==> src/rtl/dffram_pkg.sv <==
// Shared widths, default depth and helpers for the two-port DFF-RAM arbiter.
package dffram_pkg;

    localparam int ADDRWIDTH     = 5;
    localparam int WORDWIDTH     = 8;
    localparam int DEFAULT_DEPTH = 28;

    typedef logic [ADDRWIDTH-1:0] addr_t;
    typedef logic [WORDWIDTH-1:0] word_t;

    typedef enum logic {
        GNT_REQ0 = 1'b0,
        GNT_REQ1 = 1'b1
    } req_idx_e;

    function automatic logic addr_oor(input addr_t addr, input int depth);
        return (int'(addr) >= depth);
    endfunction

endpackage

==> src/rtl/dffram_rr_arb.sv <==
// Two-way write-port arbiter holding last_grant.
// DFFRAM_ARB_ROUND_ROBIN_EN selects round-robin conflict resolution; default is fixed priority to requester 0.
module dffram_rr_arb
    import dffram_pkg::*;
(
    input  logic clk,
    input  logic rst,
    input  logic wreq0_i,
    input  logic wreq1_i,
    output logic gnt0_o,
    output logic gnt1_o
);

    req_idx_e last_grant_q;
    req_idx_e last_grant_d;

    always_comb begin
        gnt0_o = 1'b0;
        gnt1_o = 1'b0;
        if (wreq0_i && wreq1_i) begin
`ifdef DFFRAM_ARB_ROUND_ROBIN_EN
            if (last_grant_q == GNT_REQ1) begin
                gnt0_o = 1'b1;
            end else begin
                gnt1_o = 1'b1;
            end
`else
            gnt0_o = 1'b1;
`endif
        end else begin
            gnt0_o = wreq0_i;
            gnt1_o = wreq1_i;
        end
    end

    always_comb begin
        last_grant_d = last_grant_q;
        if (gnt1_o) begin
            last_grant_d = GNT_REQ1;
        end else if (gnt0_o) begin
            last_grant_d = GNT_REQ0;
        end
    end

    // Reset to requester 1 so requester 0 wins the first conflict.
    always_ff @(posedge clk or posedge rst) begin
        if (rst) begin
            last_grant_q <= GNT_REQ1;
        end else begin
            last_grant_q <= last_grant_d;
        end
    end

endmodule

==> src/rtl/dffram_port_arb.sv <==
// Two-requester front end for a DFF RAM: dedicated async read ports, one shared write port.
// Build with DFFRAM_ARB_ROUND_ROBIN_EN for round-robin write conflicts (see dffram_rr_arb).
module dffram_port_arb
    import dffram_pkg::*;
#(
    parameter int DEPTH = DEFAULT_DEPTH
) (
    input  logic                 clk,
    input  logic                 rst,

    input  logic                 req0_valid,
    input  logic                 req0_we,
    input  logic [ADDRWIDTH-1:0] req0_addr,
    input  logic [WORDWIDTH-1:0] req0_wdata,
    output logic                 req0_ready,

    input  logic                 req1_valid,
    input  logic                 req1_we,
    input  logic [ADDRWIDTH-1:0] req1_addr,
    input  logic [WORDWIDTH-1:0] req1_wdata,
    output logic                 req1_ready,

    output logic                 rsp0_valid,
    output logic [WORDWIDTH-1:0] rsp0_rdata,
    output logic                 rsp0_err,

    output logic                 rsp1_valid,
    output logic [WORDWIDTH-1:0] rsp1_rdata,
    output logic                 rsp1_err,

    output logic [ADDRWIDTH-1:0] ram_raddr_a,
    output logic [ADDRWIDTH-1:0] ram_raddr_b,
    input  logic [WORDWIDTH-1:0] ram_rdata_a,
    input  logic [WORDWIDTH-1:0] ram_rdata_b,

    output logic [ADDRWIDTH-1:0] ram_waddr,
    output logic [WORDWIDTH-1:0] ram_wdata,
    output logic                 ram_we
);

    logic oor0, oor1;
    logic rd0, rd1;
    logic wr0, wr1;
    logic drop0, drop1;
    logic gnt0, gnt1;

    addr_t raddr_a_q, raddr_a_d;
    addr_t raddr_b_q, raddr_b_d;
    logic  rsp0_valid_q, rsp0_valid_d;
    logic  rsp1_valid_q, rsp1_valid_d;
    word_t rsp0_rdata_q, rsp0_rdata_d;
    word_t rsp1_rdata_q, rsp1_rdata_d;
    logic  rsp0_err_q, rsp0_err_d;
    logic  rsp1_err_q, rsp1_err_d;

    assign oor0  = addr_oor(req0_addr, DEPTH);
    assign oor1  = addr_oor(req1_addr, DEPTH);
    assign rd0   = req0_valid & ~req0_we;
    assign rd1   = req1_valid & ~req1_we;
    // Out-of-range writes never compete for the port; they are accepted and dropped.
    assign wr0   = req0_valid & req0_we & ~oor0;
    assign wr1   = req1_valid & req1_we & ~oor1;
    assign drop0 = req0_valid & req0_we & oor0;
    assign drop1 = req1_valid & req1_we & oor1;

    dffram_rr_arb u_arb (
        .clk     (clk),
        .rst     (rst),
        .wreq0_i (wr0),
        .wreq1_i (wr1),
        .gnt0_o  (gnt0),
        .gnt1_o  (gnt1)
    );

    assign req0_ready = rd0 | drop0 | gnt0;
    assign req1_ready = rd1 | drop1 | gnt1;

    assign ram_we    = ~rst & (gnt0 | gnt1);
    assign ram_waddr = gnt1 ? req1_addr  : req0_addr;
    assign ram_wdata = gnt1 ? req1_wdata : req0_wdata;

    always_comb begin
        raddr_a_d    = rd0 ? req0_addr : raddr_a_q;
        raddr_b_d    = rd1 ? req1_addr : raddr_b_q;

        rsp0_valid_d = rd0;
        rsp1_valid_d = rd1;
        rsp0_err_d   = rd0 & oor0;
        rsp1_err_d   = rd1 & oor1;

        rsp0_rdata_d = rsp0_rdata_q;
        rsp1_rdata_d = rsp1_rdata_q;
        if (rd0) begin
            rsp0_rdata_d = oor0 ? '0 : ram_rdata_a;
        end
        if (rd1) begin
            rsp1_rdata_d = oor1 ? '0 : ram_rdata_b;
        end
    end

    // Read addresses are combinational during a read so the async RAM data is ready at the edge.
    assign ram_raddr_a = rst ? '0 : raddr_a_d;
    assign ram_raddr_b = rst ? '0 : raddr_b_d;

    always_ff @(posedge clk or posedge rst) begin
        if (rst) begin
            raddr_a_q    <= '0;
            raddr_b_q    <= '0;
            rsp0_valid_q <= 1'b0;
            rsp1_valid_q <= 1'b0;
            rsp0_rdata_q <= '0;
            rsp1_rdata_q <= '0;
            rsp0_err_q   <= 1'b0;
            rsp1_err_q   <= 1'b0;
        end else begin
            raddr_a_q    <= raddr_a_d;
            raddr_b_q    <= raddr_b_d;
            rsp0_valid_q <= rsp0_valid_d;
            rsp1_valid_q <= rsp1_valid_d;
            rsp0_rdata_q <= rsp0_rdata_d;
            rsp1_rdata_q <= rsp1_rdata_d;
            rsp0_err_q   <= rsp0_err_d;
            rsp1_err_q   <= rsp1_err_d;
        end
    end

    assign rsp0_valid = rsp0_valid_q;
    assign rsp1_valid = rsp1_valid_q;
    assign rsp0_rdata = rsp0_rdata_q;
    assign rsp1_rdata = rsp1_rdata_q;
    assign rsp0_err   = rsp0_err_q;
    assign rsp1_err   = rsp1_err_q;

endmodule
==> config.mk <==
export PLATFORM = asap7
export DESIGN_NAME = dffram_port_arb
export DESIGN_NICKNAME = d
export VERILOG_FILES = /design/src/rtl/dffram_pkg.sv /design/src/rtl/dffram_rr_arb.sv /design/src/rtl/dffram_port_arb.sv
export SDC_FILE = /design/constraint.sdc
export NUM_CORES = 1
export LEC_CHECK = 0
export ABC_AREA = 0
export BUFFER_PORTS_ARGS = -buffer_cell BUFx2_ASAP7_75t_R
export CAP_MARGIN = 40
export CORE_ASPECT_RATIO = 1.4
export CORE_MARGIN = 0.5
export CORE_UTILIZATION = 45
export CORNER = BC
export DETAILED_ROUTE_END_ITERATION = 10
export PLACE_DENSITY = 0.76
export SYNTH_ARGS = -nofsm -noshare
export SYNTH_HDL_FRONTEND = slang
export SYNTH_HIERARCHICAL = 1
export SYNTH_MINIMUM_KEEP_SIZE = 0
export SYNTH_SLANG_ARGS = --single-unit
export TNS_END_PERCENT = 100
==> constraint.sdc <==
# times in ps, capacitances in fF
create_clock -name clk -period 210 [get_ports clk]
set_input_delay 42 -clock clk [delete_from_list [all_inputs] [get_ports clk]]
set_output_delay 42 -clock clk [all_outputs]
set_load 1 [all_outputs]
==> asap7_excerpts/config.mk <==
# Some lines of asap7/config.mk
# The design's config.mk overrides what is set with ?=.
export DONT_USE_CELLS          = *x1p*_ASAP7* *xp*_ASAP7*
export DONT_USE_CELLS          += SDF* ICG*
export PLACE_DENSITY ?= 0.60
export MIN_ROUTING_LAYER       ?= M2
export MIN_CLK_ROUTING_LAYER   ?= M4
export MAX_ROUTING_LAYER       ?= M7
==> asap7_excerpts/tech.lef <==
# Some lines of asap7/lef/asap7_tech_1x_201209.lef
LAYER M2
  TYPE ROUTING ;
  DIRECTION HORIZONTAL ;
  WIDTH 0.018 ;
  PITCH 0.045 0.036 ;
END M2
LAYER M3
  TYPE ROUTING ;
  DIRECTION VERTICAL ;
  PITCH 0.036 ;
  WIDTH 0.018 ;
END M3
LAYER M4
  TYPE ROUTING ;
  DIRECTION HORIZONTAL ;
  PITCH 0.048 ;
  WIDTH 0.024 ;
END M4
LAYER M5
  TYPE ROUTING ;
  DIRECTION VERTICAL ;
  PITCH 0.048 ;
  WIDTH 0.024 ;
END M5
LAYER M6
  TYPE ROUTING ;
  DIRECTION HORIZONTAL ;
  PITCH 0.064 ;
  WIDTH 0.032 ;
END M6
LAYER M7
  TYPE ROUTING ;
  DIRECTION VERTICAL ;
  PITCH 0.064 ;
  WIDTH 0.032 ;
  TYPE ROUTING ;
  DIRECTION VERTICAL ;
END M7
# Some lines of asap7/lef/asap7sc7p5t_28_R_1x_220121a.lef
SITE asap7sc7p5t
  CLASS CORE ;
  SIZE 0.054 BY 0.270 ;
END asap7sc7p5t
==> asap7_excerpts/setRC.tcl <==
# Some lines of asap7/setRC.tcl
# Resistance in kohm and capacitance in fF, per um of wire. Final timing uses extracted values instead.
set_layer_rc -layer M2 -resistance 4.62311E-02 -capacitance 1.84542E-01
set_layer_rc -layer M3 -resistance 3.63251E-02 -capacitance 1.53955E-01
set_layer_rc -layer M4 -resistance 2.03083E-02 -capacitance 1.89434E-01
set_layer_rc -layer M5 -resistance 1.93005E-02 -capacitance 1.71593E-01
set_layer_rc -layer M6 -resistance 1.18619E-02 -capacitance 1.76146E-01
set_layer_rc -layer M7 -resistance 1.25311E-02 -capacitance 1.47030E-01
set_wire_rc -signal -resistance 3.23151E-02 -capacitance 1.73323E-01
set_wire_rc -clock -resistance 5.13971E-02 -capacitance 1.44549E-01
==> asap7_excerpts/cells.lib <==
/* An excerpt, not the whole library; the values are those that the flow read. It holds, for a
   selection of cell families, the type with the most total area after synthesis of run 1. It also
   covers part of the worst setup path after layout of run 1. Delay tables are given for some arcs
   of that path. The other tables are samples, cut to their first index points. All files have the
   units and conditions of the first. Other cells, attributes and tables are omitted. */
/* asap7/lib/NLDM/asap7sc7p5t_AO_RVT_FF_nldm_211120.lib.gz */
library (asap7sc7p5t_AO_RVT_FF_nldm_211120) {
  delay_model : table_lookup;
  capacitive_load_unit (1,ff);
  leakage_power_unit : "1pW";
  time_unit : "1ps";
  voltage_unit : "1V";
  nom_temperature : 0;
  nom_voltage : 0.77;
  operating_conditions (PVT_0P77V_0C) {
    process : 1;
    temperature : 0;
    voltage : 0.77;
  }
  cell (AO22x2_ASAP7_75t_R) {
    area : 0.1458;
    leakage_power () {
      value : 123.291;
    }
    pin (Y) {
      direction : output;
      function : "(A1 * A2) + (B1 * B2)";
    }
    pin (A1) {
      direction : input;
      capacitance : 0.572704;
    }
    pin (A2) {
      direction : input;
      capacitance : 0.622443;
    }
    pin (B1) {
      direction : input;
      capacitance : 0.609381;
    }
    pin (B2) {
      direction : input;
      capacitance : 0.648766;
    }
  }
}
/* asap7/lib/NLDM/asap7sc7p5t_INVBUF_RVT_FF_nldm_220122.lib.gz */
library (asap7sc7p5t_INVBUF_RVT_FF_nldm_211120) {
  lu_table_template (delay_template_7x7_x1) {
    variable_1 : input_net_transition;
    variable_2 : total_output_net_capacitance;
  }
  cell (BUFx3_ASAP7_75t_R) {
    area : 0.08748;
    pin (Y) {
      direction : output;
      function : "A";
      timing () {
        related_pin : "A";
        timing_sense : positive_unate;
        timing_type : combinational;
        cell_fall (delay_template_7x7_x1) {
          index_1 ("5, 10, 20, 40, 80, 160, 320");
          index_2 ("1.44, 2.88, 5.76, 11.52, 23.04, 46.08, 92.16");
          values ( \
            "12.1753, 13.7857, 16.5021, 21.2998, 30.376, 48.2728, 83.9723", \
            "13.7892, 15.4008, 18.1104, 22.91, 31.9999, 49.9048, 85.5989", \
            "16.8735, 18.4813, 21.196, 26.0084, 35.091, 52.977, 88.6855", \
            "21.4569, 23.1935, 26.0286, 30.9357, 40.0614, 57.9568, 93.6266", \
            "27.9178, 29.7985, 32.795, 37.8172, 47.0131, 64.9496, 100.498", \
            "36.7644, 38.8452, 42.1467, 47.4446, 56.6964, 74.5096, 110.114", \
            "49.6091, 51.953, 55.6697, 61.3955, 71.0156, 88.8578, 124.479" \
          );
        }
      }
    }
    pin (A) {
      direction : input;
      capacitance : 0.693513;
    }
  }
  cell (INVx1_ASAP7_75t_R) {
    area : 0.04374;
    leakage_power () {
      value : 32.6162;
    }
    pin (Y) {
      direction : output;
      function : "!A";
    }
    pin (A) {
      direction : input;
      capacitance : 0.683716;
    }
  }
}
/* asap7/lib/NLDM/asap7sc7p5t_OA_RVT_FF_nldm_211120.lib.gz */
library (asap7sc7p5t_OA_RVT_FF_nldm_211120) {
  cell (OA211x2_ASAP7_75t_R) {
    area : 0.11664;
    leakage_power () {
      value : 109.87;
    }
    pin (Y) {
      direction : output;
      function : "(A1 * B * C) + (A2 * B * C)";
    }
    pin (A1) {
      direction : input;
      capacitance : 0.541166;
    }
    pin (A2) {
      direction : input;
      capacitance : 0.570419;
    }
    pin (B) {
      direction : input;
      capacitance : 0.437017;
    }
    pin (C) {
      direction : input;
      capacitance : 0.447261;
    }
  }
}
/* asap7/lib/NLDM/asap7sc7p5t_SIMPLE_RVT_FF_nldm_211120.lib.gz */
library (asap7sc7p5t_SIMPLE_RVT_FF_nldm_250407) {
  lu_table_template (delay_template_7x7) {
    variable_1 : input_net_transition;
    variable_2 : total_output_net_capacitance;
  }
  cell (AND3x4_ASAP7_75t_R) {
    area : 0.20412;
    pin (Y) {
      direction : output;
      function : "(A * B * C)";
      timing () {
        related_pin : "A";
        timing_sense : positive_unate;
        timing_type : combinational;
        cell_rise (delay_template_7x7) {
          index_1 ("5, 10, 20, 40, 80, 160, 320");
          index_2 ("2.88, 5.76, 11.52, 23.04, 46.08, 92.16, 184.32");
          values ( \
            "18.9065, 21.8589, 26.7602, 35.2438, 51.022, 81.8469, 143.226", \
            "20.2761, 23.2272, 28.1232, 36.6286, 52.4009, 83.2264, 144.614", \
            "23.0439, 25.983, 30.875, 39.3872, 55.1489, 85.9878, 147.382", \
            "27.0469, 30.0486, 35.0354, 43.6257, 59.4496, 90.2927, 151.679", \
            "32.3535, 35.3465, 40.248, 48.8998, 64.9084, 95.8745, 157.243", \
            "38.8593, 41.9975, 46.9756, 55.6228, 71.5328, 102.585, 164.145", \
            "46.1442, 49.6408, 55.0123, 63.7423, 79.6417, 110.528, 172.115" \
          );
        }
      }
    }
    pin (A) {
      direction : input;
      capacitance : 1.08526;
    }
    pin (B) {
      direction : input;
      capacitance : 1.04071;
    }
    pin (C) {
      direction : input;
      capacitance : 1.07619;
    }
  }
}
/* asap7/lib/NLDM/asap7sc7p5t_SEQ_RVT_FF_nldm_220123.lib */
library (asap7sc7p5t_SEQ_RVT_FF_nldm_220123) {
  power_lut_template (passive_power_template_7x1) {
    variable_1 : input_transition_time;
  }
  cell (DFFASRHQNx1_ASAP7_75t_R) {
    area : 0.37908;
    leakage_power () {
      value : 190.671;
    }
    pin (QN) {
      direction : output;
      function : "IQN";
    }
    pin (CLK) {
      direction : input;
      capacitance : 0.503152;
      internal_power () {
        when : "(!D * !RESETN * !SETN * !QN)";
        rise_power (passive_power_template_7x1) {
          index_1 ("5, 10");
          values ( \
            "0.3345, 0.32966" \
          );
        }
      }
    }
    pin (D) {
      direction : input;
      capacitance : 0.623429;
    }
    pin (RESETN) {
      direction : input;
      capacitance : 0.802909;
    }
    pin (SETN) {
      direction : input;
      capacitance : 1.16446;
    }
    ff (IQN,IQNN) {
      clear : "!SETN";
      clocked_on : "CLK";
      next_state : "!D";
      preset : "!RESETN";
    }
  }
}
# == Word-level counts from Yosys, hierarchy flattened ==
# Cells that the tools add are included.
# classes
n_reduce_logical,1
n_shift,0
n_addsub,0
n_mul,0
order_cmp,2
muxes,10
div_mod_pow,0
bitwise_logic,21
n_eq_ne,0
# op_table
operator,n
2-to-1 mux 5 bit,5
2-to-1 mux 8 bit,3
bitwise AND 1 bit,11
"greater-or-equal comparator 5 bit, second input constant",2
NOT 1 bit,5
OR 1 bit,5
2-to-1 mux 1 bit,2
logical AND 1 bit,1
# totals
mem_count,0
regBits,30
word_cells,42
out_inout_bits,46
romBits,0
latchBits,0
ram_bits,0

# == Longest topological paths before layout ==
# Gate-level depths: netlist of run 1.
# logic_depth
word_depth,7
ltp_mapped,7

# == Cells and area by module ==
# Netlist of run 1, hierarchy kept.
# modules_own_cells
module,instances,area_per_inst_um2,cells_per_inst
dffram_port_arb,1,23.911,163
dffram_rr_arb,1,0.277,3

# == Worst setup path after synthesis of run 1 ==
# Ideal clock, no wire load.
# synth_path
path_kind,in2out
startpoint,input req0_addr[4]
endpoint,output ram_waddr[2]
cell_stages,7
slack_ps,19.5
n_path_buf,1
arrival_time_ps,148.5
cell_sequence,NAND3x2 AND3x1 INVx2 AND2x4 BUFx3 AND2x2 AO21x1
# synth_between
elab_chain_len,6
# synth_lines
item,line,text
"start, declared",dffram_port_arb.sv:13,"input logic [ADDRWIDTH-1:0] req0_addr,"
greater-or-equal comparator 5 bit,dffram_pkg.sv:17,return (int'(addr) >= depth);
NOT 1 bit,dffram_port_arb.sv:61,assign wr0 = req0_valid & req0_we & ~oor0;
bitwise AND 1 bit,dffram_port_arb.sv:61,
named net wr0,dffram_port_arb.sv:43,"logic wr0, wr1;"
logical AND 1 bit,dffram_rr_arb.sv:20,if (wreq0_i && wreq1_i) begin
2-to-1 mux 1 bit,dffram_rr_arb.sv:20,
named net gnt1,dffram_port_arb.sv:45,"logic gnt0, gnt1;"
2-to-1 mux 5 bit,dffram_port_arb.sv:79,assign ram_waddr = gnt1 ? req1_addr : req0_addr;
"end, declared",dffram_port_arb.sv:36,"output logic [ADDRWIDTH-1:0] ram_waddr,"
# The timed path passes the listed nets, and every way through them passes these cells.

# == Worst setup path after layout of run 1 ==
# layout_path
startpoint,input req0_addr[4]
endpoint,output ram_wdata[6]
# layout_between
elab_chain_len,6
# layout_lines
item,line,text
greater-or-equal comparator 5 bit,dffram_pkg.sv:17,
NOT 1 bit,dffram_port_arb.sv:61,
bitwise AND 1 bit,dffram_port_arb.sv:61,
named net wr0,dffram_port_arb.sv:43,
logical AND 1 bit,dffram_rr_arb.sv:20,
2-to-1 mux 1 bit,dffram_rr_arb.sv:20,
named net gnt1,dffram_port_arb.sv:45,
2-to-1 mux 8 bit,dffram_port_arb.sv:80,assign ram_wdata = gnt1 ? req1_wdata : req0_wdata;
"end, declared",dffram_port_arb.sv:37,"output logic [WORDWIDTH-1:0] ram_wdata,"
# The timed path passes the listed nets, and every way through them passes these cells.

# == Cells and area after synthesis of run 1, for the excerpt's cell types ==
# synth_cells_by_type
cell_type,n,area_um2
DFFASRHQNx1,30,11.372
AO22x2,16,2.333
INVx1,34,1.487
OA211x2,10,1.166
AND3x4,2,0.408
BUFx3,2,0.175
other types (16),72,7.246
all cells,166,24.188

# == Cell delays on the worst setup path of the routed design of run 1 ==
# Loads are pin plus wire capacitance. Wire resistance can move a delay away from a plain table lookup.
# layout_path_start
path_kind,in2out
input_arrival_ps,42.0
# layout_arcs
cell_type,arc,edges,input_wire_delay_ps,input_transition_ps,load_cap_fF,cell_delay_ps,t_out_ps
BUFx3,A->Y,fall->fall,0.1,0.2,3.37,12.6,54.7
NAND3x2,C->Y,fall->rise,0.3,9.2,1.95,13.1,68.0
AND3x4,A->Y,rise->rise,0.1,16.1,3.61,22.6,90.7
INVx3,A->Y,rise->fall,0.4,11.8,2.50,6.3,97.4
AND2x4,A->Y,fall->fall,0.1,7.4,7.37,17.8,115.4
INVx4,A->Y,fall->rise,1.2,14.0,3.81,7.8,124.4
BUFx6f,A->Y,rise->rise,0.4,9.9,4.60,13.5,138.4
AO21x1,A1->Y,rise->rise,0.4,8.3,1.12,14.1,152.8
BUFx3,A->Y,rise->rise,0.1,10.0,1.18,12.8,165.8
# layout_path_end
arrival_time_ps,165.9
t_required_ps,168.0
slack_ps,2.1

==> impl_metrics.csv, run 1 <==
group,metric,value,unit
layout,nets,353,
route,dr.pass1.iters,2,
clock_network,clockRootBuffer,"BUFx2",
setup_path,worst-path-buf-inv,5,
clock_network,cts_tree,"built",
sta,fin_ws,2.13,ps
layout,antennaDiodeCount,0,
sta,relSlewSlack,86.8,%
setup_path,r2r_slack,118,ps
flow_run,max_cap_violations,0,
pwr,leakagePower,17.7,nW
floorplan,dieHeight,9.67,um
hold_path,whs_path_depth,2,
place,dp_cells,357,
setup_path,reg2regPathDepth,3,
setup_path,timing.critical_path.cells,"BUFx3, NAND3x2, AND3x4, INVx3, AND2x4, INVx4, BUFx6f, AO21x1, BUFx3",
outcome,status,"finished clean",
pwr,peakVddDrop,0.00337,V
yosys,yosysSeqAreaShare,47.0,%
sta,hold_viol,0,
floorplan,die_x,7.20,um
route,detail-route-antenna-nets,0,
setup_path,critPathMaxFanout,8,
clock_network,clk_latency,36,ps
yosys,yosys.cell_types.count,22,
layout,fin_util,70.1,%
sta,min_period,208,ps
global_routing,grt_max_degree,32,
sta,final.setup.tns,0,ps
pwr,switching_share,28.8,%
setup_path,cp_common_cell,"BUFx3",
layout,instances_no_fill,368,
hold_path,hold_path.class,"in -> reg",
yosys,synthCells,166,
global_routing,grt_usage,10.3,%
place,place_ws,-13.3,ps
route,vias_per_cell,5.45,
floorplan,coreArea,51.5,um^2
clock_network,cts_made_buffers,5,
sta,slew_viol_final,0,
pwr,seqPwrFrac,36.9,%
setup_path,critPathArrivalTime,166,ps
sta,min_period_over_period,99.0,%
route,wirelength,529,um
pwr,combinationalPowerShare,34.1,%
yosys,synth_seq_cells,30,
clock_network,h-tree-depth,2,
layout,syn_to_final_growth,49.2,%
place,port_buffers,93,
setup_path,startpoint_type,"input pin",
setup_path,path_delay_family,"simple AND/OR/NAND/NOR gates",
layout,drive_gt1_share,60.1,%
clock_network,cts.reportedPaths.clkPinSlew,21,ps
sta,setup_violations,0,
global_routing,overflow,0,
setup_path,worstSetupPathDepth,9,
clock_network,cts.sinks,30,
yosys,synth_area,24.2,um^2
place,gp_congestion,0.589,
setup_path,end_kind,"output pin",
route,drcViolationCount,0,
layout,n_fill_cell,300,
pwr,power.switching,163,uW
place,place.detailed.hpwl,411,um
setup_path,required,168,ps
setup_path,critPathMaxStageDelay,23,ps
sta,worst_pin_slew,42.4,ps
floorplan,die-area,69.6,um^2
global_routing,grt_pass1_vias,2042,
route,wl_m4,65,um
pwr,powerDensity,15600,nW/um^2
setup_path,critical_path.slowest_cell,"AND3x4",
route,wl_m2,177,um
yosys,avgSynthCellArea,0.146,um^2
route,drt_iter0_markers,58,
clock_network,clockBufferDepth,2,
route,dr_total_vias,2007,
sta,timing.fmax,4.81,GHz
yosys,yosysWarnings,33,
floorplan,io-pin-count,94,
setup_path,path_class,"in -> out",
global_routing,grt_pass1_wl,876,um
pwr,p_int,402,uW
pwr,clockPowerShare,29.0,%
route,wl_per_cell,1.44,um
floorplan,initial_utilization,46.9,%
sta,fin_skew,0,ps
route,m3WireLength,249,um
floorplan,rows,31,
## synth_stat cells
| library cell | count | area [um^2] |
|---|---|---|
| AND2x2 | 13 | 1.14 |
| AND2x4 | 1 | 0.146 |
| AND3x1 | 2 | 0.175 |
| AND3x4 | 2 | 0.408 |
| AO21x1 | 25 | 2.19 |
| AO22x2 | 16 | 2.33 |
| BUFx2 | 2 | 0.146 |
| BUFx3 | 2 | 0.175 |
| BUFx4f | 1 | 0.117 |
| BUFx6f | 5 | 0.729 |
| DFFASRHQNx1 | 30 | 11.4 |
| INVx1 | 34 | 1.49 |
| INVx2 | 1 | 0.0583 |
| INVx3 | 1 | 0.0729 |
| INVx4 | 1 | 0.0875 |
| NAND2x1 | 2 | 0.175 |
| NAND2x2 | 2 | 0.292 |
| NAND3x2 | 2 | 0.583 |
| NOR2x1 | 2 | 0.175 |
| OA211x2 | 10 | 1.17 |
| OA21x2 | 11 | 1.12 |
| TIEHIx1 | 1 | 0.0437 |
## per-layer routing
| layer | up-vias | global-route usage, % | part of all wire [%] |
|---|---|---|---|
| M1 | 790 | - | - |
| M3 | 145 | 19.7 | 47 |
| M5 | 0 | 5.23 | 6.8 |
| M6 | 0 | 0 | 0 |
| M4 | 45 | 5.53 | 12 |
| M7 | - | 0 | 0 |
| M2 | 1027 | 20.5 | 33 |
## power by group through the flow
stage / sequential, mW / combinational, mW / clock (mW)
floorplan: 0.212 / 0.114 / 0
global placement: 0.213 / 0.185 / 0
detailed placement: 0.213 / 0.186 / 0
CTS: 0.208 / 0.190 / 0.164
global route: 0.209 / 0.202 / 0.172
finish: 0.208 / 0.192 / 0.164
## final timing paths
| check | start | endpoint |
|---|---|---|
| max | req0_addr[4] | ram_wdata[6] |
| min | ram_rdata_a[6] | rsp0_rdata[6] |
| max reg2reg | raddr_a_q[0] | raddr_a_q[0] |
| min reg2reg | rsp1_rdata[5] | rsp1_rdata[5] |
| max in group asynchronous | rst | rsp1_valid |
| min in group asynchronous | rst | rsp0_rdata[5] |
## state kept, by name (all words and copies together), names as in the netlist
signal	cells
rsp0_err	1
raddr_b_q	5
rsp0_rdata	8
rsp1_valid	1
rsp0_valid	1
rsp1_err	1
rsp1_rdata	8
raddr_a_q	5
## cells in the final DEF (no fill, tap or decap)
master and n:
AND2x2 13, NAND2x2 2, TIEHIx1 30, BUFx12 1, INVx1 33, INVx4 2
AO22x2 16, BUFx3 23, AND2x4 2, AND3x4 4, NAND3x2 2, NAND2x1 2
BUFx6f 3, NOR2x1 2, OA211x2 10, INVx3 2, OA21x2 11, AO21x1 25
BUFx8 1, BUFx2 92, DFFASRHQNx1 30
## metrics by stage
stage / power (mW) / hold WS (ps) / area [um^2]
2_1_floorplan: 0.326 / 43.8 / 25.5
3_3_place_gp: 0.398 / 47.8 / 34.5
3_5_place_dp: 0.400 / 48.0 / 34.5
4_1_cts: 0.563 / 13.6 / 35.8
5_1_grt: 0.583 / 11.3 / 36.1
6_report: 0.564 / 14.3 / 36.1
## repair_timing
item | 4_1_cts | 5_1_grt
gates resized for setup | 8 | 10
setup buffers | 0 | 1
setup endpoints to repair | 13 | 13
pin swaps | 1 | 6
hold buffers | 0 | 0
gates cloned | 2 | 0
## layout make-up
type	count	area, um^2	share of cell area, %
multi-input combinational	89	10.3	28.5
sequential	30	11.4	31.5
clock buffer	8	0.846	2.34
timing repair buffer	112	8.72	24.2
tap	62	1.81	5.01
inverter	37	1.76	4.89
tie	30	1.31	3.63
## logic make-up (layout without fill, tap and decap cells)
kind of cell / Yosys count / after routing / synth area share, %
AOI/OAI and AO/OA: 62 / 62 / 28.1
buffers and inverters: 47 / 157 / 11.9
DFF: 30 / 30 / 47.0
other: 1 / 30 / 0.181
and+or+nand+nor: 26 / 27 / 12.8
No activity file was read; power rests on OpenSTA's default activity.
==> inputs of run 2 (changes only) <==
--- a/config.mk
+++ b/config.mk
@@ -6,7 +6,7 @@
 export NUM_CORES = 1
 export LEC_CHECK = 0
 export ABC_AREA = 0
-export BUFFER_PORTS_ARGS = -buffer_cell BUFx2_ASAP7_75t_R
+export BUFFER_PORTS_ARGS = -buffer_cell BUFx3_ASAP7_75t_R
 export CAP_MARGIN = 40
 export CORE_ASPECT_RATIO = 1.4
 export CORE_MARGIN = 0.5
@@ -14,6 +14,7 @@
 export CORNER = BC
 export DETAILED_ROUTE_END_ITERATION = 10
 export PLACE_DENSITY = 0.76
+export SETUP_SLACK_MARGIN = 5.0
 export SYNTH_ARGS = -nofsm -noshare
 export SYNTH_HDL_FRONTEND = slang
 export SYNTH_HIERARCHICAL = 1
==> run 2 against run 1 <==
Count of clock-buffer cells in the layout down 1. Worst setup slack better by 4.4 ps. Sequential share of layout area down 1.5 points. Global-route usage up 0.092 points. Critical path type unchanged. Critical endpoint is now ram_wdata[3].
==> impl_metrics.csv, run 2 (synthesis gave the netlist of run 1 again) <==
group,metric,value,unit
outcome,status,"finished clean",
sta,hold_viol,0,
route,drt_iter0_markers,40,
setup_path,path_class,"in -> out",
layout,drive_gt1_share,60.3,%
clock_network,clockBufferDepth,2,
layout,syn_to_final_growth,56.7,%
global_routing,overflow,0,
global_routing,grt_usage,10.4,%
sta,fin_ws,6.49,ps
route,dr_total_vias,2073,
place,port_buffers,93,
sta,worst_pin_slew,47.1,ps
route,dr.pass1.iters,4,
sta,rsz0062_at_grt,"yes",
clock_network,cts_tree,"built",
clock_network,h-tree-depth,2,
pwr,power.switching,166,uW
flow_run,max_cap_violations,0,
setup_path,critical_path.slowest_cell,"AND3x4",
pwr,p_int,428,uW
floorplan,initial_utilization,46.9,%
floorplan,coreArea,51.5,um^2
route,topRoutingLayerUsed,"M5",
sta,timing.fmax,4.91,GHz
sta,fin_skew,0,ps
layout,layout.cells.most_common,"BUFx3",
floorplan,die_x,7.20,um
setup_path,required,168,ps
place,gp_congestion,0.598,
global_routing,grt_max_degree,42,
setup_path,path_delay_family,"simple AND/OR/NAND/NOR gates",
hold_path,hold_path.class,"in -> reg",
clock_network,cts.sinks,30,
layout,mostFrequentLayoutCells,"105 x BUFx3, 33 x INVx1, 30 x DFFASRHQNx1, 30 x TIEHIx1, 25 x AO21x1",
pwr,clockPowerShare,28.6,%
route,wirelength,559,um
route,wl_m4,64,um
route,drcViolationCount,0,
sta,min_period,204,ps
global_routing,grt_pass1_vias,2031,
layout,final_area,37.9,um^2
sta,slew_viol_final,0,
place,place_area,35.8,um^2
route,detail-route-antenna-nets,0,
setup_path,critPathMaxFanout,8,
setup_path,end_kind,"output pin",
route,wl_m2,190,um
sta,setup_violations,0,
route,vias_per_cell,5.62,
floorplan,io-pin-count,94,
clock_network,cts_made_buffers,5,
floorplan,die-area,69.6,um^2
setup_path,worst-path-buf-inv,5,
setup_path,critPathArrivalTime,162,ps
pwr,powerDensity,15700,nW/um^2
clock_network,cts.reportedPaths.clkPinSlew,21,ps
place,place.detailed.hpwl,424,um
sta,min_period_over_period,96.9,%
place,place_ws,-10.1,ps
global_routing,grt_pass1_wl,882,um
setup_path,startpoint_type,"input pin",
pwr,combinationalPowerShare,36.4,%
sta,relSlewSlack,85.3,%
layout,nets,355,
pwr,seqPwrFrac,35.0,%
setup_path,timing.critical_path.cells,"BUFx12f, NAND3x2, AND3x4, INVx3, AND2x4, INVx4, BUFx6f, AO21x1, BUFx3",
floorplan,rows,31,
pwr,leakagePower,20.3,nW
route,wl_per_cell,1.51,um
clock_network,clockRootBuffer,"BUFx2",
clock_network,clk_latency,37,ps
layout,antennaDiodeCount,0,
route,m3WireLength,271,um
pwr,switching_share,28.0,%
floorplan,dieHeight,9.67,um
pwr,peakVddDrop,0.00454,V
setup_path,critPathMaxStageDelay,22,ps
pwr,power,594,uW
run 2: changes by cell type in the layout (fill, tap and decap cells not counted):
| cell | previous run | this run |
|---|---|---|
| BUFx12f | 0 | 1 |
| BUFx12 | 1 | 2 |
| BUFx2 | 92 | 5 |
| BUFx4f | 0 | 3 |
| BUFx3 | 23 | 105 |
| BUFx8 | 1 | 0 |
| BUFx6f | 3 | 5 |
run 2: what timing repair did:
item	4_1_cts	5_1_grt
pin swaps	4	12
gates resized for setup	11	8
hold buffers	0	0
gates cloned	2	0
setup endpoints to repair	13	13
setup buffers	2	2
endpoints found under the hold margin	0	0
run 2: final cells by class:
cell class | count | area [um^2]
Multi-Input combinational cell | 89 | 10.3
Tie cell | 30 | 1.31
Inverter | 37 | 1.76
Fill cell | 279 | 13.6
Tap cell | 62 | 1.81
Clock buffer | 7 | 0.831
Sequential cell | 30 | 11.4
Timing Repair Buffer | 114 | 10.5
run 2: worst paths after layout:
kind                       cells past startpoint           start             to  slack (ps)
min in group asynchronous                      3             rst  rsp1_rdata[4]          21
max reg2reg                                    3    raddr_a_q[2]   raddr_a_q[2]         120
max in group asynchronous                      3             rst   raddr_b_q[2]         172
min                                            2  ram_rdata_a[4]  rsp0_rdata[4]          13
max                                            9    req0_addr[3]   ram_wdata[3]           6
min reg2reg                                    2   rsp0_rdata[1]  rsp0_rdata[1]          49
run 2: through the flow:
| step | setup TNS (ps) | cells | hold WS (ps) | util, % |
|---|---|---|---|---|
| floorplan | 0 | 195 | 43.8 | - |
| global placement | -88.6 | 356 | 48.2 | 69.4 |
| detailed placement | -115 | 356 | 48.6 | 69.4 |
| CTS | 0 | 367 | 12.8 | 72.5 |
| global route | 0 | 369 | 10.9 | 73.5 |
| finish | 0 | 369 | 13.5 | 73.5 |
run 2: power by group through the flow:
stage / clock network (mW) / logic (mW) / registers (mW)
after global placement: 0 / 0.206 / 0.213
after global routing: 0.178 / 0.225 / 0.209
after floorplan: 0 / 0.114 / 0.212
after CTS: 0.170 / 0.213 / 0.208
final: 0.170 / 0.216 / 0.208
after detailed placement: 0 / 0.207 / 0.213
run 2: worst reg2reg max path: cells and delay by family, from the launching register on:
kind,cells,stage delay (ps)
DFF,1,41
AOI/OAI and AO/OA,2,30
buffers and inverters,1,8
run 2: per-layer routing:
layer	GRT usage, %	vias to the layer above
M1	-	794
M4	4.98	43
M5	4.52	0
M3	20.6	151
M2	21.0	1085
M6	0	0
M7	0	-
